This run uses the ASAP7 PDK with modified .lib files. The gates' delay, capacitance and power values were changed, so the results differ from those of the original ASAP7. The other PDK files (.lef, .gds, wire RC) are unchanged.

File: config.mk
export PLATFORM = asap7
export DESIGN_NAME = next_pc_predictor
export DESIGN_NICKNAME = d
export VERILOG_FILES = /design/src/rtl/rv_pkg.sv /design/src/rtl/sat_counter2.sv /design/src/rtl/next_pc_predictor.sv
export SDC_FILE = /design/constraint.sdc
export NUM_CORES = 1
export LEC_CHECK = 0
export BC_NLDM_LIB_FILES = /design/modified/asap7sc7p5t_AO_RVT_FF_nldm_211120.lib /design/modified/asap7sc7p5t_INVBUF_RVT_FF_nldm_220122.lib /design/modified/asap7sc7p5t_OA_RVT_FF_nldm_211120.lib /design/modified/asap7sc7p5t_SIMPLE_RVT_FF_nldm_211120.lib /design/modified/asap7sc7p5t_SEQ_RVT_FF_nldm_220123.lib
export BUFFER_PORTS_ARGS = -buffer_cell BUFx2_ASAP7_75t_R
export CAP_MARGIN = 20
export CORE_ASPECT_RATIO = 1.5
export CORE_UTILIZATION = 30
export CORNER = BC
export CTS_CLUSTER_DIAMETER = 40
export DETAILED_ROUTE_END_ITERATION = 12
export PLACE_DENSITY = 0.47
export SLEW_MARGIN = 20
export SYNTH_ARGS = -nofsm -noshare
export SYNTH_HDL_FRONTEND = slang
export SYNTH_SLANG_ARGS = --single-unit
File: constraint.sdc
# times in ps, capacitances in fF
create_clock -name clk -period 920 [get_ports clk]
set_input_delay 92 -clock clk [delete_from_list [all_inputs] [get_ports clk]]
set_output_delay 92 -clock clk [all_outputs]
set_load 0.5 [all_outputs]
File: src/rtl/rv_pkg.sv
// Shared constants for the fetch-stage predictor: datapath width, instruction size, 2-bit counter states.
// Latency: n/a (constants only).
// Backpressure: n/a.
package rv_pkg;

    localparam int XLEN        = 32;
    localparam int INSTR_BYTES = 4;

    // 2-bit saturating counter states; bit 1 set means "predict taken".
    localparam logic [1:0] SNT = 2'd0;   // strongly not-taken
    localparam logic [1:0] WNT = 2'd1;   // weakly not-taken
    localparam logic [1:0] WT  = 2'd2;   // weakly taken
    localparam logic [1:0] ST  = 2'd3;   // strongly taken

endpackage

File: src/rtl/sat_counter2.sv
// Next-state logic of a 2-bit saturating branch counter (pure combinational function).
// Latency: combinational, no state.
// Backpressure: none.
//
// Ports:
//   state  - current counter value
//   taken  - resolved outcome; 1 moves toward ST, 0 toward SNT
//   next   - saturated next counter value
module sat_counter2
    import rv_pkg::*;
(
    input  logic [1:0] state,
    input  logic       taken,
    output logic [1:0] next
);

    always_comb begin
        next = state;
        if (taken) begin
            if (state != ST) next = state + 2'd1;
        end else begin
            if (state != SNT) next = state - 2'd1;
        end
    end

endmodule

File: src/rtl/next_pc_predictor.sv
// Fetch next-PC generator: BHT + BTB prediction, EX misprediction redirect and front-end flush.
// Latency: pc_next/pc_hold/flush/prediction are combinational; table and counter updates land at the next clk edge.
// Backpressure: load_use_stall holds the PC register unless a misprediction redirect is pending in the same cycle.
//
// Ports:
//   clk, reset                 - clock, synchronous active-high reset
//   pc_cur, load_use_stall     - current fetch PC and hazard-unit freeze request
//   ex_*                       - resolution info of the instruction in EX (incl. prediction carried from fetch)
//   pc_next, pc_hold           - PC register D input and hold control (1 = hold)
//   if_pred_taken/_target      - prediction for pc_cur, travels down the pipe with the instruction
//   flush                      - clears IF/ID and ID/EX on a misprediction
//   branch_count, mispredict_count - free-running statistics since reset
module next_pc_predictor
    import rv_pkg::*;
#(
    parameter int          IDX_W        = 4,
    parameter logic [31:0] RESET_VECTOR = 32'h0000_0000
) (
    input  logic        clk,
    input  logic        reset,
    input  logic [31:0] pc_cur,
    input  logic        load_use_stall,
    input  logic        ex_valid,
    input  logic        ex_is_branch,
    input  logic        ex_is_jump,
    input  logic        ex_taken,
    input  logic [31:0] ex_pc,
    input  logic [31:0] ex_target,
    input  logic        ex_pred_taken,
    input  logic [31:0] ex_pred_target,
    output logic [31:0] pc_next,
    output logic        pc_hold,
    output logic        if_pred_taken,
    output logic [31:0] if_pred_target,
    output logic        flush,
    output logic [31:0] branch_count,
    output logic [31:0] mispredict_count
);

    localparam int          DEPTH = 1 << IDX_W;
    localparam int          TAG_W = XLEN - IDX_W - 2;
    localparam logic [31:0] STEP  = 32'(INSTR_BYTES);

    logic [1:0]       bht        [DEPTH];
    logic [DEPTH-1:0] btb_valid;
    logic [TAG_W-1:0] btb_tag    [DEPTH];
    logic [31:0]      btb_target [DEPTH];

    // Byte-offset bits never address the tables.
    logic unused_offset_bits;
    assign unused_offset_bits = ^{pc_cur[1:0], ex_pc[1:0]};

    logic [IDX_W-1:0] idx, ex_idx;
    logic [TAG_W-1:0] tag, ex_tag;
    assign idx    = pc_cur[IDX_W+1:2];
    assign tag    = pc_cur[31:IDX_W+2];
    assign ex_idx = ex_pc[IDX_W+1:2];
    assign ex_tag = ex_pc[31:IDX_W+2];

    // Lookup reads the pre-edge table contents, so a same-index update is visible one cycle later.
    logic hit;
    assign hit            = btb_valid[idx] && (btb_tag[idx] == tag);
    assign if_pred_taken  = hit && bht[idx][1];
    assign if_pred_target = if_pred_taken ? btb_target[idx] : pc_cur + STEP;

    logic resolve, actual, mispredict;
    assign resolve    = ex_valid && (ex_is_branch || ex_is_jump);
    assign actual     = ex_is_jump || ex_taken;
    assign mispredict = resolve &&
                        ((actual != ex_pred_taken) || (actual && (ex_target != ex_pred_target)));

    // Redirect wins over the load-use freeze: the stalled instruction is on the wrong path anyway.
    always_comb begin
        pc_next = if_pred_target;
        pc_hold = 1'b0;
        flush   = 1'b0;
        if (reset) begin
            pc_next = RESET_VECTOR;
        end else if (mispredict) begin
            pc_next = actual ? ex_target : ex_pc + STEP;
            flush   = 1'b1;
        end else if (load_use_stall) begin
            pc_next = pc_cur;
            pc_hold = 1'b1;
        end
    end

    logic [1:0] bht_upd;
    sat_counter2 u_sat (
        .state (bht[ex_idx]),
        .taken (ex_taken),
        .next  (bht_upd)
    );

    always_ff @(posedge clk) begin
        if (reset) begin
            for (int i = 0; i < DEPTH; i++) bht[i] <= WNT;
            btb_valid        <= '0;
            branch_count     <= '0;
            mispredict_count <= '0;
        end else begin
            if (resolve) begin
                bht[ex_idx]  <= ex_is_jump ? ST : bht_upd;
                branch_count <= branch_count + 32'd1;
                if (actual) btb_valid[ex_idx] <= 1'b1;
            end
            if (mispredict) mispredict_count <= mispredict_count + 32'd1;
        end
    end

    // Tag/target payload needs no reset: it is qualified by btb_valid.
    always_ff @(posedge clk) begin
        if (!reset && resolve && actual) begin
            btb_tag[ex_idx]    <= ex_tag;
            btb_target[ex_idx] <= ex_target;
        end
    end

endmodule

File: asap7_excerpts/config.mk
# Some lines of asap7/config.mk
# The design's config.mk overrides what is set with ?=.
export DONT_USE_CELLS          = *x1p*_ASAP7* *xp*_ASAP7*
export DONT_USE_CELLS          += SDF* ICG*
export IO_PLACER_H             ?= M4
export IO_PLACER_V             ?= M5
export PLACE_DENSITY ?= 0.60
export MIN_ROUTING_LAYER       ?= M2
export MIN_CLK_ROUTING_LAYER   ?= M4
export MAX_ROUTING_LAYER       ?= M7
File: asap7_excerpts/tech.lef
# Some lines of asap7/lef/asap7_tech_1x_201209.lef
LAYER M2
  TYPE ROUTING ;
  DIRECTION HORIZONTAL ;
  WIDTH 0.018 ;
  PITCH 0.045 0.036 ;
END M2
LAYER M3
  TYPE ROUTING ;
  DIRECTION VERTICAL ;
  PITCH 0.036 ;
  WIDTH 0.018 ;
END M3
LAYER M4
  TYPE ROUTING ;
  DIRECTION HORIZONTAL ;
  PITCH 0.048 ;
  WIDTH 0.024 ;
END M4
LAYER M5
  TYPE ROUTING ;
  DIRECTION VERTICAL ;
  PITCH 0.048 ;
  WIDTH 0.024 ;
END M5
LAYER M6
  TYPE ROUTING ;
  DIRECTION HORIZONTAL ;
  PITCH 0.064 ;
  WIDTH 0.032 ;
END M6
LAYER M7
  TYPE ROUTING ;
  DIRECTION VERTICAL ;
  PITCH 0.064 ;
  WIDTH 0.032 ;
  TYPE ROUTING ;
  DIRECTION VERTICAL ;
END M7
# Some lines of asap7/lef/asap7sc7p5t_28_R_1x_220121a.lef
SITE asap7sc7p5t
  CLASS CORE ;
  SIZE 0.054 BY 0.270 ;
END asap7sc7p5t
File: asap7_excerpts/setRC.tcl
# Some lines of asap7/setRC.tcl
# Resistance in kohm and capacitance in fF, per um of wire. Final timing uses extracted values instead.
set_layer_rc -layer M2 -resistance 4.62311E-02 -capacitance 1.84542E-01
set_layer_rc -layer M3 -resistance 3.63251E-02 -capacitance 1.53955E-01
set_layer_rc -layer M4 -resistance 2.03083E-02 -capacitance 1.89434E-01
set_layer_rc -layer M5 -resistance 1.93005E-02 -capacitance 1.71593E-01
set_layer_rc -layer M6 -resistance 1.18619E-02 -capacitance 1.76146E-01
set_layer_rc -layer M7 -resistance 1.25311E-02 -capacitance 1.47030E-01
set_wire_rc -signal -resistance 3.23151E-02 -capacitance 1.73323E-01
set_wire_rc -clock -resistance 5.13971E-02 -capacitance 1.44549E-01
File: asap7_excerpts/modified/cells.lib
/* modified .lib (not the original values) */
/* An excerpt, not the whole library; the values are the modified ones that the flow read. Cells:
   for some kinds of gate, the type with the most total area after synthesis of run 1. It also
   covers part of the worst setup path after layout of run 1. Delay tables are given for some arcs
   of that path, cut to the rows and columns near its slews and loads. Of an arc's conditions, only
   those that set its delay on the path are kept. The other tables are samples, cut to their first
   index points. All files have the units and conditions of the first. Everything else is left out.
   */
/* /design/modified/asap7sc7p5t_AO_RVT_FF_nldm_211120.lib (modified) */
library (asap7sc7p5t_AO_RVT_FF_nldm_211120) {
  delay_model : table_lookup;
  capacitive_load_unit (1,ff);
  leakage_power_unit : "1pW";
  time_unit : "1ps";
  voltage_unit : "1V";
  nom_voltage : 0.77;
  lu_table_template (delay_template_7x7_x1) {
    variable_1 : input_net_transition;
    variable_2 : total_output_net_capacitance;
  }
  power_lut_template (power_template_7x7_x1) {
    variable_1 : input_transition_time;
    variable_2 : total_output_net_capacitance;
  }
  cell (AO21x1_ASAP7_75t_R) {
    area : 0.08748;
    leakage_power () {
      value : 31.9859;
    }
    pin (Y) {
      direction : output;
      function : "(A1 * A2) + (B)";
      internal_power () {
        related_pin : "B";
        when : "(!A1 * !A2)";
        rise_power (power_template_7x7_x1) {
          index_1 ("5, 10");
          index_2 ("0.72, 1.44, 2.88");
          values ( \
            "0.201792, 0.211285, 0.219518", \
            "0.192103, 0.199914, 0.208436" \
          );
        }
      }
    }
    pin (A1) {
      direction : input;
      capacitance : 0.632408;
      rise_capacitance : 0.632408;
      fall_capacitance : 0.623829;
    }
    pin (A2) {
      direction : input;
      capacitance : 0.646856;
      rise_capacitance : 0.646856;
      fall_capacitance : 0.646681;
    }
    pin (B) {
      direction : input;
      capacitance : 0.647152;
      rise_capacitance : 0.639354;
      fall_capacitance : 0.647152;
    }
  }
  cell (AO222x2_ASAP7_75t_R) {
    area : 0.17496;
    pin (Y) {
      direction : output;
      function : "(A1 * A2) + (B1 * B2) + (C1 * C2)";
      timing () {
        related_pin : "B2";
        timing_sense : positive_unate;
        timing_type : combinational;
        when : "(A1 * !A2 * B1 * C1 * !C2)";
        cell_fall (delay_template_7x7_x1) {
          index_1 ("80, 160");
          index_2 ("1.44, 2.88");
          values ( \
            "46.1637, 49.4577", \
            "57.9745, 61.4119" \
          );
        }
      }
    }
    pin (A1) {
      direction : input;
      capacitance : 0.624249;
      rise_capacitance : 0.616348;
      fall_capacitance : 0.624249;
    }
    pin (A2) {
      direction : input;
      capacitance : 0.589433;
      rise_capacitance : 0.589433;
      fall_capacitance : 0.589286;
    }
    pin (B1) {
      direction : input;
      capacitance : 0.620336;
      rise_capacitance : 0.613116;
      fall_capacitance : 0.620336;
    }
    pin (B2) {
      direction : input;
      capacitance : 0.572996;
      rise_capacitance : 0.572996;
      fall_capacitance : 0.572087;
    }
    pin (C1) {
      direction : input;
      capacitance : 0.66541;
      rise_capacitance : 0.66541;
      fall_capacitance : 0.665304;
    }
    pin (C2) {
      direction : input;
      capacitance : 0.62154;
      rise_capacitance : 0.62154;
      fall_capacitance : 0.614223;
    }
  }
}
/* /design/modified/asap7sc7p5t_INVBUF_RVT_FF_nldm_220122.lib (modified) */
library (asap7sc7p5t_INVBUF_RVT_FF_nldm_211120) {
  lu_table_template (delay_template_7x7_x1) {
    variable_1 : input_net_transition;
    variable_2 : total_output_net_capacitance;
  }
  cell (BUFx2_ASAP7_75t_R) {
    area : 0.0729;
    leakage_power () {
      value : 50.4476;
    }
    pin (Y) {
      direction : output;
      function : "A";
    }
    pin (A) {
      direction : input;
      capacitance : 0.721303;
      rise_capacitance : 0.721303;
      fall_capacitance : 0.720883;
    }
  }
  cell (BUFx8_ASAP7_75t_R) {
    area : 0.17496;
    pin (Y) {
      direction : output;
      function : "A";
      timing () {
        related_pin : "A";
        timing_sense : positive_unate;
        timing_type : combinational;
        cell_rise (delay_template_7x7_x1) {
          index_1 ("5, 10");
          index_2 ("46.08, 92.16");
          values ( \
            "44.8563, 66.7825", \
            "46.895, 68.8329" \
          );
        }
      }
    }
    pin (A) {
      direction : input;
      capacitance : 1.17275;
      rise_capacitance : 1.17275;
      fall_capacitance : 1.17193;
    }
  }
  cell (INVx1_ASAP7_75t_R) {
    area : 0.04374;
    leakage_power () {
      value : 11.4157;
    }
    pin (Y) {
      direction : output;
      function : "!A";
    }
    pin (A) {
      direction : input;
      capacitance : 0.779436;
      rise_capacitance : 0.779393;
      fall_capacitance : 0.779436;
    }
  }
  cell (INVx3_ASAP7_75t_R) {
    area : 0.0729;
    pin (Y) {
      direction : output;
      function : "!A";
      timing () {
        related_pin : "A";
        timing_sense : negative_unate;
        timing_type : combinational;
        cell_fall (delay_template_7x7_x1) {
          index_1 ("80, 160, 320");
          index_2 ("46.08, 92.16");
          values ( \
            "52.1455, 81.7714", \
            "68.2876, 103.244", \
            "89.3595, 135.019" \
          );
        }
      }
    }
    pin (A) {
      direction : input;
      capacitance : 2.23377;
      rise_capacitance : 2.23288;
      fall_capacitance : 2.23377;
    }
  }
}
/* /design/modified/asap7sc7p5t_OA_RVT_FF_nldm_211120.lib (modified) */
library (asap7sc7p5t_OA_RVT_FF_nldm_211120) {
  lu_table_template (delay_template_7x7_x1) {
    variable_1 : input_net_transition;
    variable_2 : total_output_net_capacitance;
  }
  cell (OA211x2_ASAP7_75t_R) {
    area : 0.11664;
    leakage_power () {
      value : 53.8363;
    }
    pin (Y) {
      direction : output;
      function : "(A1 * B * C) + (A2 * B * C)";
      timing () {
        related_pin : "A1";
        timing_sense : positive_unate;
        timing_type : combinational;
        cell_rise (delay_template_7x7_x1) {
          index_1 ("5, 10");
          index_2 ("1.44, 2.88, 5.76");
          values ( \
            "17.6167, 20.2416, 24.5769", \
            "18.9086, 21.4464, 25.8026" \
          );
        }
      }
    }
    pin (A1) {
      direction : input;
      capacitance : 0.784691;
      rise_capacitance : 0.778127;
      fall_capacitance : 0.784691;
    }
    pin (A2) {
      direction : input;
      capacitance : 0.827108;
      rise_capacitance : 0.826597;
      fall_capacitance : 0.827108;
    }
    pin (B) {
      direction : input;
      capacitance : 0.633675;
      rise_capacitance : 0.633675;
      fall_capacitance : 0.623922;
    }
    pin (C) {
      direction : input;
      capacitance : 0.648528;
      rise_capacitance : 0.648528;
      fall_capacitance : 0.636756;
    }
  }
}
/* /design/modified/asap7sc7p5t_SIMPLE_RVT_FF_nldm_211120.lib (modified) */
library (asap7sc7p5t_SIMPLE_RVT_FF_nldm_250407) {
  lu_table_template (delay_template_7x7) {
    variable_1 : input_net_transition;
    variable_2 : total_output_net_capacitance;
  }
  power_lut_template (power_template_7x7) {
    variable_1 : input_transition_time;
    variable_2 : total_output_net_capacitance;
  }
  cell (AND2x2_ASAP7_75t_R) {
    area : 0.08748;
    cell_leakage_power : 49.3503;
    leakage_power () {
      value : 49.3503;
    }
    pin (Y) {
      direction : output;
      function : "(A * B)";
    }
    pin (A) {
      direction : input;
      capacitance : 0.639046;
      rise_capacitance : 0.639046;
      fall_capacitance : 0.626287;
    }
    pin (B) {
      direction : input;
      capacitance : 0.652022;
      rise_capacitance : 0.651037;
      fall_capacitance : 0.652022;
    }
  }
  cell (AND4x1_ASAP7_75t_R) {
    area : 0.10206;
    pin (Y) {
      direction : output;
      function : "(A * B * C * D)";
      timing () {
        related_pin : "A";
        timing_sense : positive_unate;
        timing_type : combinational;
        cell_rise (delay_template_7x7) {
          index_1 ("10, 20, 40");
          index_2 ("0.72, 1.44");
          values ( \
            "26.4514, 30.2294", \
            "29.8459, 33.6067", \
            "34.803, 38.6349" \
          );
        }
      }
    }
    pin (A) {
      direction : input;
      capacitance : 0.743077;
      rise_capacitance : 0.741718;
      fall_capacitance : 0.743077;
    }
    pin (B) {
      direction : input;
      capacitance : 0.693661;
      rise_capacitance : 0.693661;
      fall_capacitance : 0.681747;
    }
    pin (C) {
      direction : input;
      capacitance : 0.691685;
      rise_capacitance : 0.691685;
      fall_capacitance : 0.678714;
    }
    pin (D) {
      direction : input;
      capacitance : 0.711963;
      rise_capacitance : 0.711963;
      fall_capacitance : 0.698168;
    }
  }
  cell (MAJx2_ASAP7_75t_R) {
    area : 0.13122;
    cell_leakage_power : 90.0204;
    leakage_power () {
      value : 90.0204;
    }
    pin (Y) {
      direction : output;
      function : "(A * B) + (A * C) + (B * C)";
      timing () {
        related_pin : "A";
        timing_sense : positive_unate;
        timing_type : combinational;
        cell_rise (delay_template_7x7) {
          index_1 ("5, 10, 20");
          index_2 ("1.44, 2.88");
          values ( \
            "17.918, 20.6902", \
            "19.4753, 22.2432", \
            "22.5558, 25.3155" \
          );
        }
      }
    }
    pin (A) {
      direction : input;
      capacitance : 0.726098;
      rise_capacitance : 0.726098;
      fall_capacitance : 0.725761;
    }
    pin (B) {
      direction : input;
      capacitance : 1.37577;
      rise_capacitance : 1.36362;
      fall_capacitance : 1.37577;
    }
    pin (C) {
      direction : input;
      capacitance : 1.18477;
      rise_capacitance : 1.18196;
      fall_capacitance : 1.18477;
    }
  }
  cell (NAND2x1_ASAP7_75t_R) {
    area : 0.08748;
    cell_leakage_power : 39.4323;
    leakage_power () {
      value : 39.4323;
    }
    pin (Y) {
      direction : output;
      function : "(!A) + (!B)";
    }
    pin (A) {
      direction : input;
      capacitance : 1.53215;
      rise_capacitance : 1.53215;
      fall_capacitance : 1.48434;
    }
    pin (B) {
      direction : input;
      capacitance : 1.53438;
      rise_capacitance : 1.53209;
      fall_capacitance : 1.53438;
    }
  }
  cell (NAND3x1_ASAP7_75t_R) {
    area : 0.16038;
    pin (Y) {
      direction : output;
      function : "(!A) + (!B) + (!C)";
      timing () {
        related_pin : "B";
        timing_sense : negative_unate;
        timing_type : combinational;
        cell_fall (delay_template_7x7) {
          index_1 ("40, 80, 160");
          index_2 ("23.04, 46.08");
          values ( \
            "49.886, 88.7916", \
            "57.2411, 96.2048", \
            "69.2489, 110.889" \
          );
        }
      }
    }
    pin (A) {
      direction : input;
      capacitance : 2.01737;
      rise_capacitance : 2.0111;
      fall_capacitance : 2.01737;
    }
    pin (B) {
      direction : input;
      capacitance : 1.96238;
      rise_capacitance : 1.96238;
      fall_capacitance : 1.89865;
    }
    pin (C) {
      direction : input;
      capacitance : 1.89344;
      rise_capacitance : 1.89344;
      fall_capacitance : 1.82287;
    }
  }
  cell (NOR2x1_ASAP7_75t_R) {
    area : 0.08748;
    cell_leakage_power : 18.8079;
    leakage_power () {
      value : 18.8079;
    }
    pin (Y) {
      direction : output;
      function : "(!A * !B)";
      timing () {
        related_pin : "A";
        timing_sense : negative_unate;
        timing_type : combinational;
        cell_rise (delay_template_7x7) {
          index_1 ("5, 10, 20");
          index_2 ("0.72, 1.44");
          values ( \
            "7.2763, 9.30214", \
            "8.58328, 10.6738", \
            "10.2671, 12.7595" \
          );
        }
      }
      internal_power () {
        related_pin : "B";
        rise_power (power_template_7x7) {
          index_1 ("5, 10");
          index_2 ("0.72, 1.44, 2.88");
          values ( \
            "0.611916, 0.626057, 0.637431", \
            "0.596193, 0.607921, 0.623376" \
          );
        }
      }
    }
    pin (A) {
      direction : input;
      capacitance : 1.26375;
      rise_capacitance : 1.22119;
      fall_capacitance : 1.26375;
    }
    pin (B) {
      direction : input;
      capacitance : 1.28086;
      rise_capacitance : 1.28086;
      fall_capacitance : 1.27859;
    }
  }
  cell (OR2x2_ASAP7_75t_R) {
    area : 0.08748;
    pin (Y) {
      direction : output;
      function : "(A) + (B)";
      timing () {
        related_pin : "B";
        timing_sense : positive_unate;
        timing_type : combinational;
        cell_fall (delay_template_7x7) {
          index_1 ("5, 10, 20");
          index_2 ("2.88, 5.76");
          values ( \
            "22.7802, 27.7844", \
            "24.6041, 29.6056", \
            "28.283, 33.296" \
          );
        }
      }
    }
    pin (A) {
      direction : input;
      capacitance : 0.803767;
      rise_capacitance : 0.786115;
      fall_capacitance : 0.803767;
    }
    pin (B) {
      direction : input;
      capacitance : 0.800859;
      rise_capacitance : 0.800859;
      fall_capacitance : 0.800059;
    }
  }
  cell (OR3x1_ASAP7_75t_R) {
    area : 0.08748;
    cell_leakage_power : 28.3946;
    leakage_power () {
      value : 28.3946;
    }
    pin (Y) {
      direction : output;
      function : "(A) + (B) + (C)";
    }
    pin (A) {
      direction : input;
      capacitance : 0.915173;
      rise_capacitance : 0.915173;
      fall_capacitance : 0.913454;
    }
    pin (B) {
      direction : input;
      capacitance : 0.858462;
      rise_capacitance : 0.842044;
      fall_capacitance : 0.858462;
    }
    pin (C) {
      direction : input;
      capacitance : 0.904775;
      rise_capacitance : 0.886428;
      fall_capacitance : 0.904775;
    }
  }
  cell (XNOR2x2_ASAP7_75t_R) {
    area : 0.16038;
    cell_leakage_power : 74.0952;
    leakage_power () {
      value : 74.0952;
    }
    pin (Y) {
      direction : output;
      function : "(A * B) + (!A * !B)";
      timing () {
        related_pin : "A";
        timing_sense : non_unate;
        timing_type : combinational;
        cell_rise (delay_template_7x7) {
          index_1 ("5, 10, 20");
          index_2 ("1.44, 2.88, 5.76");
          values ( \
            "22.1868, 24.6129, 28.9686", \
            "23.423, 25.8549, 30.2063", \
            "25.5868, 28.0156, 32.3782" \
          );
        }
      }
    }
    pin (A) {
      direction : input;
      capacitance : 1.5476;
      rise_capacitance : 1.53844;
      fall_capacitance : 1.5476;
    }
    pin (B) {
      direction : input;
      capacitance : 1.45051;
      rise_capacitance : 1.45051;
      fall_capacitance : 1.31305;
    }
  }
}
/* /design/modified/asap7sc7p5t_SEQ_RVT_FF_nldm_220123.lib (modified) */
library (asap7sc7p5t_SEQ_RVT_FF_nldm_220123) {
  lu_table_template (delay_template_7x7) {
    variable_1 : input_net_transition;
    variable_2 : total_output_net_capacitance;
  }
  power_lut_template (passive_power_template_7x1) {
    variable_1 : input_transition_time;
  }
  cell (DFFHQNx1_ASAP7_75t_R) {
    area : 0.2916;
    leakage_power () {
      value : 73.842;
    }
    pin (QN) {
      direction : output;
      function : "IQN";
      timing () {
        related_pin : "CLK";
        timing_sense : non_unate;
        timing_type : rising_edge;
        cell_rise (delay_template_7x7) {
          index_1 ("5, 10, 20");
          index_2 ("0.72, 1.44, 2.88");
          values ( \
            "32.0672, 35.2319, 40.4063", \
            "33.5614, 36.6883, 41.8686", \
            "35.9971, 39.1638, 44.3372" \
          );
        }
      }
    }
    pin (CLK) {
      direction : input;
      capacitance : 0.558551;
      rise_capacitance : 0.55367;
      fall_capacitance : 0.558551;
      internal_power () {
        when : "(!D * !QN)";
        fall_power (passive_power_template_7x1) {
          index_1 ("5, 10");
          values ( \
            "0.744537, 0.738527" \
          );
        }
      }
    }
    pin (D) {
      direction : input;
      capacitance : 0.664844;
      rise_capacitance : 0.664844;
      fall_capacitance : 0.662604;
    }
    ff (IQN,IQNN) {
      clocked_on : "CLK";
      next_state : "!D";
    }
  }
}
Results with the modified .lib:
### After elaboration in Yosys (flattened, before gate mapping)

Memory sizes are Yosys's and may differ from the RTL's.
Index checks and enable logic that the tools add are counted.

* register bits: 80
* bits in writable memories: 960
* bits of input ports: 136
* output and inout bits: 131
* logic and storage cells: 63
* memories kept: 3

* add/sub/neg operators: 6
* order comparisons: 3
* eq/ne operators: 4
* muxes and demuxes: 28
* bitwise operators: 1
* reduce and logical (&&, ||, !) cells: 15

Memory list
* btb_target: words 16, bits a word 32, rd ports 1, clocked after Yosys merged registers in 0, wr ports 1, RTL line next_pc_predictor.sv:47 `logic [31:0] btb_target [DEPTH];`
* btb_tag: words 16, bits a word 26, rd ports 1, clocked after Yosys merged registers in 0, wr ports 1, RTL line next_pc_predictor.sv:46 `logic [TAG_W-1:0] btb_tag [DEPTH];`
* bht: words 16, bits a word 2, rd ports 2, clocked after Yosys merged registers in 0, wr ports 16, RTL line next_pc_predictor.sv:44 `logic [1:0] bht [DEPTH];`

Operators by type and width (number)
* $mux 32: 5
* $add 32x1->32 const B: 2
* $add 32x3->32 const B: 2
* $ne 32x32->1: 1
* $eq 26x26->1: 1
* $or 16x16->16: 1
* $mux 1: 15
* $lt 4x5->1 const B: 2
* $mux 2: 5
* $logic_and 1x1->1: 8
* $bmux 1 s4: 1
* $demux 1 s4: 1
* $ge 4x1->1 const B: 1
* $mux 4: 1
* $logic_or 1x1->1: 3
* $add 2x1->2 const B: 1
* $ne 2x2->1 const B: 1
* $reduce_and 2->1: 1
* $reduce_bool 2->1: 1
* $reduce_or 2->1: 1
* $sub 2x1->2 const B: 1
* $logic_not 1->1: 1
* $ne 1x1->1: 1

### Longest topological paths before layout

Gate-level depths: netlist of run 1.

* word-level depth: 8
* gate-level depth with buffers: 16
* mapped depth without buffers: 10

### Cells and area by module

Synthesis of run 1 repeated with hierarchy kept, for this count alone.

* cell total of the unflattened synthesis: 6223
* area, all modules: 760.639 um^2

Modules (own cells, without submodules)
* next_pc_predictor: times used 1, cells an instance 6220, area each 760.332 um^2, seq. area each 303.264 um^2
* sat_counter2: times used 1, cells an instance 3, area each 0.306 um^2, seq. area each 0.000 um^2

### Least setup slack after synthesis of run 1

Ideal clock, no wire load.

* path type: input -> output
* from: input ex_pc[4]
* to: output pc_next[31]
* data arrival time: 493.3 ps
* required time: 828.0 ps
* setup slack: 334.7 ps
* cell stages on the path: 12
* path buffers: 2
* cell sequence: BUFx2 > AND4x1 > BUFx3 > AND5x1 > AND4x1 > AND4x1 > AND4x1 > AND5x1 > INVx1 > OA211x2 > AO32x1 > AO21x1

* cells in the longest elaborated chain, start to end: 4

Ends and longest elaborated chain
* start: declaration: RTL line next_pc_predictor.sv:27 `input logic [31:0] ex_pc,`
* $add 32x3->32: RTL line next_pc_predictor.sv:80 `pc_next = actual ? ex_target : ex_pc + STEP;`
* $mux 32: RTL line next_pc_predictor.sv:80
* $mux 32: RTL line next_pc_predictor.sv:79 `end else if (mispredict) begin`
* $mux 32: RTL line next_pc_predictor.sv:77 `if (reset) begin`
* end: declaration: RTL line next_pc_predictor.sv:31 `output logic [31:0] pc_next,`

Every way passes these cells.

### Worst setup path after layout of run 1

* from: input pc_cur[3]
* to: output if_pred_target[14]

* cells in the longest elaborated chain, start to end: 5
* elaborated cells between the ends (all ways): 10

Ends and longest elaborated chain
* start: declaration: RTL line next_pc_predictor.sv:21 `input logic [31:0] pc_cur,`
* $mem_v2 16x26 / $bmux 1 s4 (equally long branches)
* $eq 26x26->1 / $mux 1 (equally long branches): RTL line next_pc_predictor.sv:62 `assign hit = btb_valid[idx] && (btb_tag[idx] == tag);`
* $logic_and 1x1->1: RTL line next_pc_predictor.sv:62
* $logic_and 1x1->1: RTL line next_pc_predictor.sv:63 `assign if_pred_taken = hit && bht[idx][1];`
* $mux 32 *: RTL line next_pc_predictor.sv:64 `assign if_pred_target = if_pred_taken ? btb_target[idx] : pc_cur + STEP;`
* end: declaration: RTL line next_pc_predictor.sv:34 `output logic [31:0] if_pred_target,`

Every way passes the cells marked *; elsewhere a longest branch is shown, timed or not. The select of a mux whose other input is x is not followed.

### The excerpt's cells in the synthesized netlist of run 1

Instances and area
* DFFHQNx1: number 1040, area 303.264 um^2
* AO21x1: number 1135, area 99.290 um^2
* NOR2x1: number 735, area 64.298 um^2
* OA211x2: number 347, area 40.474 um^2
* BUFx2: number 540, area 39.366 um^2
* NAND2x1: number 425, area 37.179 um^2
* AND2x2: number 398, area 34.817 um^2
* INVx1: number 435, area 19.027 um^2
* XNOR2x2: number 100, area 16.038 um^2
* OR3x1: number 179, area 15.659 um^2
* AND4x1: number 65, area 6.634 um^2
* OR2x2: number 50, area 4.374 um^2
* NAND3x1: number 18, area 2.887 um^2
* AO222x2: number 13, area 2.274 um^2
* MAJx2: number 2, area 0.262 um^2
* other types (35): number 616, area 70.451 um^2
* total: number 6098, area 756.294 um^2

### Cell delays on the worst setup path of the routed design of run 1

With extracted wires. A load is pins plus wire; the timer also models wire resistance, so a delay can differ from the table's value at that load.

* path type: input -> output
* arrival at the input port: 92.0 ps

Arcs
* BUFx8: pins A to Y, edges rise to rise, input wire delay 0.1 ps, input slew 0.2 ps, output load 52.42 fF, arc delay 32.3 ps
* INVx3: pins A to Y, edges rise to fall, input wire delay 34.9 ps, input slew 126.6 ps, output load 47.87 fF, arc delay 51.0 ps
* AND2x2: pins A to Y, edges fall to fall, input wire delay 0.9 ps, input slew 98.7 ps, output load 31.60 fF, arc delay 82.8 ps
* AO222x2: pins B2 to Y, edges fall to fall, input wire delay 22.1 ps, input slew 137.7 ps, output load 1.05 fF, arc delay 53.8 ps
* OR2x2: pins B to Y, edges fall to fall, input wire delay 0.1 ps, input slew 13.1 ps, output load 4.91 fF, arc delay 28.4 ps
* NAND3x1: pins C to Y, edges fall to rise, input wire delay 1.7 ps, input slew 22.5 ps, output load 1.96 fF, arc delay 17.4 ps
* AND4x1: pins A to Y, edges rise to rise, input wire delay 0.2 ps, input slew 25.9 ps, output load 0.89 fF, arc delay 32.2 ps
* AND4x1: pins D to Y, edges rise to rise, input wire delay 0.1 ps, input slew 15.0 ps, output load 13.70 fF, arc delay 75.9 ps
* NAND3x1: pins B to Y, edges rise to fall, input wire delay 4.3 ps, input slew 119.7 ps, output load 27.84 fF, arc delay 59.2 ps
* BUFx3: pins A to Y, edges fall to fall, input wire delay 2.6 ps, input slew 134.8 ps, output load 18.83 fF, arc delay 64.4 ps
* OR3x1: pins A to Y, edges fall to fall, input wire delay 3.3 ps, input slew 56.4 ps, output load 2.09 fF, arc delay 41.3 ps
* AND2x2: pins B to Y, edges fall to fall, input wire delay 0.1 ps, input slew 20.2 ps, output load 3.47 fF, arc delay 28.1 ps
* BUFx2: pins A to Y, edges fall to fall, input wire delay 1.3 ps, input slew 17.3 ps, output load 0.79 fF, arc delay 22.2 ps

* data arrival time: 752.6 ps
* required time: 828.0 ps
* setup slack: 75.4 ps

Results with the modified .lib:
==> results of run 1 <==
final cells by class:
class                   instances  area [µm²]  share of cell area
multi-input cells            4046       391.7              0.4965
flip-flops and latches       1040       303.3              0.3844
repair buffers                371       32.25             0.04088
clock buffers                  69       24.48             0.03103
inverters                     436       19.17             0.02430
well taps                     568       16.56             0.02099
clock inverters                11       1.545            0.001959
layer usage:
| layer | part of all wire | track usage | vias up | wire, µm |
|---|---|---|---|---|
| M1 | - | - | 20040 | - |
| M7 | 0 | 0 | - | 0 |
| M4 | 0.098 | 0.03745 | 264 | 2424 |
| M5 | 0.015 | 0.01223 | 2 | 380 |
| M3 | 0.49 | 0.2165 | 2788 | 12020 |
| M2 | 0.40 | 0.2388 | 31410 | 9863 |
| M6 | 0.00028 | 0 | 0 | 7 |
power by group through the flow:
stage	Combinational (mW)	Sequential (mW)	Clock, mW
floorplan	1.29	2.60	0
global placement	1.41	2.62	0
detailed placement	1.41	2.62	0
CTS	1.42	2.55	1.78
global route	1.48	2.57	1.83
finish	1.43	2.55	1.77
worst max-delay path by stage:
stage	cells past startpoint	from	end	slack [ps]
finish	13	pc_cur[3]	if_pred_target[14]	75
floorplan	12	ex_pc[4]	pc_next[31]	335
global placement	13	pc_cur[3]	if_pred_target[14]	110
CTS	13	pc_cur[3]	if_pred_target[14]	103
global route	13	pc_cur[3]	if_pred_target[14]	72
detailed placement	13	pc_cur[3]	if_pred_target[14]	103
synth_stat cells, drive strengths merged, types with 30 or more instances:
| cell | instances |
|---|---|
| AO21 | 1135 |
| DFFHQN | 1040 |
| NOR2 | 735 |
| BUF | 576 |
| INV | 436 |
| NAND2 | 425 |
| AND2 | 400 |
| OA211 | 347 |
| OR3 | 184 |
| AND3 | 147 |
| OAI21 | 111 |
| XNOR2 | 101 |
| OA21 | 99 |
| AND4 | 65 |
| OR2 | 54 |
| AO32 | 37 |
| OR4 | 30 |
per-stage QoR:
stage,cells,hold slack (ps)
detailed placement,6455,35.58
floorplan,6098,34.63
finish,6541,25.55
CTS,6535,2.982
global route,6541,16.16
global placement,6455,35.19
sequential cells by signal (all words and copies together) (netlist names):
| register | count |
|---|---|
| btb_valid | 16 |
| btb_tag | 416 |
| mispredict_count | 32 |
| btb_target | 512 |
| branch_count | 32 |
| bht | 32 |
cells by family (layout without fill, tap and decap cells):
| kind of cell | count (synthesis) | in the layout | share of synthesized area |
|---|---|---|---|
| xor gates and xnor gates | 118 | 118 | 0.02504 |
| DFF | 1040 | 1040 | 0.4010 |
| AOI/OAI and AO/OA | 1831 | 1831 | 0.2419 |
| buffers and inverters | 1012 | 887 | 0.08249 |
| and+or+nand+nor | 2095 | 2095 | 0.2492 |
| adders and majority gates | 2 | 2 | 0.0003470 |
==> impl.org, run 1 <==
** Status
- The run finished with clean final reports.

** Setup path
- The critical path is of the in2out type.
- Slowest stage cell, crit path :: AND2x2_ASAP7_75t_R
- The endpoint identified for the worst register-to-register timing path is branch_count[31].
- Critical Path End Type :: output pin
- CP Data Arrival Time :: 753 ps
- On the worst path, the slowest cell contributes a delay of 83 ps.
- Required time of the critical path :: 828 ps
- Setup slack of the worst register-to-register path :: 454 ps
- The number of buffers and inverters on the critical path is 4.
- Maximum fanout count along the critical path :: 45
- The worst register-to-register path has a depth of 10.
- Walking the worst path, the cells encountered are BUFx8, INVx3, AND2x2, AO222x2, OR2x2, NAND3x1, AND4x1, AND4x1, NAND3x1, BUFx3, OR3x1, AND2x2, BUFx2.
- Reg2reg start :: branch_count[6]
- Critical Path Source Type :: primary input
- Top Family by Delay on Critical Path :: simple AND/OR/NAND/NOR gates

** Final layout
- Total number of nets in the final design :: 6077
- Share of the core filled with cells :: 0.3145
- The repair_antennas step left the layout with diodes totalling 0.
- Final standard cell area without fillers :: 789.0 µm²
- The layout has 11.48k filler cells.
- Ratio of cells with drive above 1 in the final layout :: 0.2598
- The library cells used most frequently in the layout, excluding fill and tap cells, are 1135 x AO21x1_ASAP7_75t_R, 1040 x DFFHQNx1_ASAP7_75t_R, 723 x NOR2x1_ASAP7_75t_R.
- Compared with the post-synthesis result, the final layout area differs by 4.318%.
- Most frequent standard cell in the layout excluding fill and tap cells :: AO21x1_ASAP7_75t_R

** Logic synthesis
- Synthesis inferred 1040 register bits.
- Async set-reset flop share out of synthesis :: 0
- Synthesis warning total :: 1
- Avg Inst Size Synth :: 0.1240 µm²
- Net count after synthesis :: 6234
- Of the synthesized area, sequential elements account for 0.4010.
- Unique cell type count in the Yosys netlist :: 50
- In the synthesized netlist, the number of instances is 6098.
- By area the synthesized netlist is led by DFFHQNx1_ASAP7_75t_R 40%, AO21x1_ASAP7_75t_R 13%, NOR2x1_ASAP7_75t_R 8.5%.
- Netlist Area Pre-Place :: 756.3 µm²
- The largest total area in the synthesized netlist belongs to DFFHQNx1_ASAP7_75t_R.
- For this run, the leading register cell type out of synthesis is DFFHQNx1_ASAP7_75t_R.
- The share of synthesized area in the top cell type comes to 0.4010.

** Clocking
- H-tree Lvls :: 2
- Inserted Clock Buffers :: 46
- Clock Tree Buf Depth :: 3
- Clock tree sinks :: 1040
- The cell sitting at the root of the clock tree is a BUFx16f_ASAP7_75t_R.
- Worst-skew pair later-pin latency :: 114 ps
- After clock tree synthesis, the clock-pin slew on the worst setup and hold paths is 25 ps.
- After clock tree synthesis, the repair step resized 0 gates.
- Post-CTS Setup Inserts :: 0
- For this design, the CTS-stage hold fixing added 0 buffers.
- Clock tree from TritonCTS :: built

** Min path
- Along the worst hold path, the cell count comes to 2.
- Path type of the worst min-delay path :: in2reg
- For hold timing, the worst endpoint is btb_tag[10][15].
- In this run the most critical hold path is launched from ex_pc[21].

** Pwr
- Summed over all cells, the static leakage comes to 239.8 nW.
- Overall power consumption after layout is estimated at 5.741 mW.
- For this design the ratio of total power to cell area is 7277 nW/µm².
- Combinational power share :: 0.249
- Fraction of power consumed by the clock network :: 0.308
- Reg power frac :: 0.443
- Fraction of power spent switching nets :: 0.2612
- For this design the total switching power over the nets is 1.499 mW.
- Across the VDD grid, the largest voltage drop is 2626 µV.
- The internal power of the cells totals 4.242 mW.

** Route
- In this run the remaining antenna-violating nets after routing total 0.
- DR DRC count :: 0
- The first detailed-routing pass took 6 iterations.
- Overall via count from detail_route :: 54.50k
- After detailed routing, the total wire length is 24700 µm.
- WL/cell :: 3.776 µm
- After the first detailed-routing iteration, the DRC count stood at 1272.
- After detailed routing, the number of vias per cell comes to 8.332.

** Place
- After legalization and detailed placement, the total HPWL measured 16000 µm.
- # port buffers :: 266
- The placed instances occupy a cell area of 760.9 µm².
- Final GP Congestion :: 0.6072
- At the placement stage, the worst setup path has a slack of 103.1 ps.

** Global route
- Total routing usage reported by global routing :: 0.1041
- Aggregate global routing overflow :: 0
- The number of global-route vias before repair was 46.73k.
- Pin count of the biggest net entering global routing :: 89
- The first global-routing pass estimated 33490 µm of wire.

** STA
- Slew @ Worst Pin :: 300.6 ps
- The routed design could run at a clock period as short as 844.6 ps.
- Across all setup checks in the final design, the least slack found is 75.38 ps.
- Clock skew on the completed layout was measured at 9.921 ps.
- Crit share post-route :: 0.9181
- Pins over their slew limit :: 0
- Static timing analysis puts the maximum clock frequency at 1184 MHz.
- Number of hold-slack violations in the final timing report :: 0
- TNS Setup :: 0 ps
- Worst slew slack as a fraction of its limit :: 0.06059
- Setup-violating endpoint count in the final report :: 0
- Setup repair after global routing missed its margin :: no

** Floorplan
- Pin placement for this block handled 267 I/O pins.
- The floorplan has 227 rows.
- Die W :: 43.00 µm
- Die Y-Extent :: 63.49 µm
- The die covers 2730 µm².
- For this configuration, the core starts out at a cell density of 0.3015.
- The total area inside the core boundary comes to 2509 µm².

** Job
- Across the run, the number of max-cap violations was 0.
No activity file was read; power rests on OpenSTA's default activity.
==> run 2: changes to the inputs <==
--- a/config.mk
+++ b/config.mk
@@ -8,7 +8,7 @@
 export BC_NLDM_LIB_FILES = /design/modified/asap7sc7p5t_AO_RVT_FF_nldm_211120.lib /design/modified/asap7sc7p5t_INVBUF_RVT_FF_nldm_220122.lib /design/modified/asap7sc7p5t_OA_RVT_FF_nldm_211120.lib /design/modified/asap7sc7p5t_SIMPLE_RVT_FF_nldm_211120.lib /design/modified/asap7sc7p5t_SEQ_RVT_FF_nldm_220123.lib
 export BUFFER_PORTS_ARGS = -buffer_cell BUFx2_ASAP7_75t_R
 export CAP_MARGIN = 20
-export CORE_ASPECT_RATIO = 1.5
+export CORE_ASPECT_RATIO = 0.5
 export CORE_UTILIZATION = 30
 export CORNER = BC
 export CTS_CLUSTER_DIAMETER = 40
Results with the modified .lib:
==> run 2 against run 1 <==
Final area shrank 0.50%. Non-clock buffer count down 12. Via count decreased by 0.96%. Combinational power barely moved. First-iteration DRC count decreased by 2.0%. Sequential share of layout area up 0.19 points. Worst hold slack gained 3.0 ps. Critical path depth shrank 1.
==> impl.org, run 2 (synthesis gave the netlist of run 1 again) <==
** Floorplan
- The floorplan die height is 37.50 µm (-41%).
- The standard cell core area was 2510 µm² (about the same).
- The number of placement rows was 131 (-42%).
- The full die area is 2738 µm² (+0.30%).
- Die W :: 73.01 µm (+70%)
- Initial standard-cell utilization of the core :: 0.3013 (about the same)
- The boundary pin count was 267 (unchanged).

** STA
- Final critical-path required period :: 838.5 ps (-6.105 ps)
- The normalized max-slew margin came to 0.1066 (+0.04597).
- The count of endpoints failing hold in the final timing report came to 0 (unchanged).
- Setup repair after global routing missed its margin :: no
- Pins over their slew limit :: 0 (unchanged)
- The post-route fraction of the period consumed by the critical path was 0.9114 (-0.006636).
- The final number of setup-violating endpoints is 0 (unchanged).
- The worst clock skew on the final layout came to 9.638 ps (-0.2822 ps).
- The final sum of negative setup slack came to 0 ps (unchanged).
- Fmax achieved :: 1193 MHz (+0.73%)
- Slew @ Worst Pin :: 285.9 ps (-14.71 ps)

** Final layout
- Final instance count without filler cells :: 6361 (-2.8%)
- Layout Area Growth over Synthesis :: 3.794%
- Count of antenna diodes in the layout :: 0 (unchanged)
- The proportion of layout cells with a drive suffix above 1 came to 0.2590 (-0.0008684).
- The number of nets in the finished design was 6065 (-0.20%).
- The layout filler cell count came to 11.61k (+1.2%).
- Number of flip-flops under the largest register name :: 512 (unchanged)
- The largest registers in the layout are btb_target x512, btb_tag x416.
- In the layout the commonest cells are 1135 x AO21x1_ASAP7_75t_R, 1040 x DFFHQNx1_ASAP7_75t_R, 723 x NOR2x1_ASAP7_75t_R.
- The post-layout instance area is 785.0 µm² (-0.50%).
- The library cell used most frequently in the layout, excluding fill and tap cells, is AO21x1_ASAP7_75t_R.
- Largest reg by FF count :: btb_target
- The sequential cell area came to 303.3 µm² (unchanged).
- The footprint of the multi-input gates is 391.7 µm² (unchanged).

** Route
- The detailed-route DRC error count is 0 (unchanged).
- DRC marker count from the first detailed-route iteration :: 1246 (-2.0%)
- Final wirelength :: 23210 µm (-6.0%)
- The via density per instance was 8.485 (+1.8%).
- Antenna-violating nets left :: 0 (unchanged)
- Overall via count from detail_route :: 53.98k (-0.96%)
- The average wire per cell in the routed design was 3.649 µm (-3.4%).
- First-pass detailed-route iteration total :: 6 (unchanged)

** Clocking
- The maximum clock insertion buffer count was 3 (unchanged).
- The number of buffers created by CTS came to 46 (unchanged).
- Worst-skew pair later-pin latency :: 113 ps (-2 ps)
- In this run the clock root is driven by a BUFx16f_ASAP7_75t_R.
- The number of instances resized during post-cts repair came to 0 (unchanged).
- Post-cts hold buffer count :: 0 (unchanged)
- TritonCTS built the clock tree.
- Post-CTS Setup Inserts :: 0 (unchanged)
- Clock tree sinks :: 1040 (unchanged)
- H-tree Lvls :: 2 (unchanged)
- Clock transition at the registers of the reported paths :: 24 ps (about the same)

** Pwr
- The maximum VDD drop is 2988 µV (+14%).
- The power density over the cells was 7363 nW/µm² (+1.2%).
- Static leakage :: 240.9 nW (+0.45%)
- The total power consumption of the routed design was 5.780 mW (+0.68%).

** Setup path
- The required time at the worst-slack endpoint is 828 ps (about the same).
- The maximum fanout encountered on the critical timing path was 58 (+29%).
- Worst stage delay on the critical path :: 97 ps (+14 ps)
- The worst endpoint data arrival time came to 747 ps (-6 ps).
- CP Cell Sequence :: BUFx8, INVx3, AND2x2, AO222x2, OR2x2, NAND3x1, AND4x1, AND4x1, NAND3x1, OR3x1, AND2x2, BUFx2
- Among all stages on the critical path, the largest delay is contributed by AND2x2_ASAP7_75t_R.
- Critical Path Source Type :: primary input
- The critical path is of the in2out type.
- The worst setup path is captured at an output pin.

** Global route
- Total routing usage reported by global routing :: 0.09759 (-0.006521)
- The maximum number of pins on one net before global-route repair came to 108 (+21%).
- The wire length of the first global-routing pass is 31720 µm (-5.3%).
- Aggregate global routing overflow :: 0 (unchanged)
- Number of global-route vias before repair :: 46.32k (-0.88%)

** Min path
- Path type of the worst min-delay path :: in2reg

** Place
- The global placement routability congestion is 0.5849 (-3.7%).
- Hpwl dp :: 14650 µm (-8.4%)
- The cell area after placement is 753.9 µm² (-0.92%).
- Number of placed cells counting well taps :: 6265 (-2.9%)
- The number of buffers added on ports came to 266 (unchanged).

** Status
- The run finished with clean final reports.

** Job
- Number of violations of the max-capacitance limit :: 0 (unchanged)
## run 2: area by class of cell
class                   instances  area share
clock buffers                  76     0.03295
clock inverters                 9    0.001542
inverters                     436     0.02442
multi-input cells            4046      0.4990
flip-flops and latches       1040      0.3863
well taps                     395     0.01467
repair buffers                359     0.04112
## run 2: final timing paths
| kind | cells after the start | slack [ps] | startpoint | endpoint |
|---|---|---|---|---|
| setup reg to reg | 10 | 455 | branch_count[6] | branch_count[31] |
| hold / removal | 2 | 29 | ex_pc[31] | btb_tag[8][25] |
| hold reg to reg | 1 | 36 | btb_valid[12] | btb_valid[12] |
| setup / recovery | 12 | 81 | pc_cur[3] | if_pred_target[21] |
## run 2: per-layer routing
metal,wire [µm],global-route usage
M4,1425,0.01893
M7,0,0
M3,11000,0.1990
M5,1063,0.02786
M2,9704,0.2291
M6,11,0
## run 2: per-stage QoR
| stage | util | hold slack [ps] | setup WS, ps |
|---|---|---|---|
| 4_1_cts | 0.3112 | 7.761 | 104.9 |
| 6_report | 0.3128 | 28.56 | 81.48 |
| 2_1_floorplan | - | 34.63 | 334.7 |
| 5_1_grt | 0.3128 | 19.85 | 73.22 |
| 3_5_place_dp | 0.3004 | 35.54 | 104.3 |
| 3_3_place_gp | 0.3004 | 35.19 | 109.7 |
## run 2: critical path, delay by kind of cell
kind | cells | cell delay [ps]
AO/OA/AOI/OAI | 1 | 51
buffers and inverters | 3 | 117
AND/OR/NAND/NOR | 8 | 404
## run 2: power by group
group	switching, mW	internal, mW
clock	0.674	1.14
sequential	0.267	2.28
combinational	0.546	0.875
total	1.49	4.29
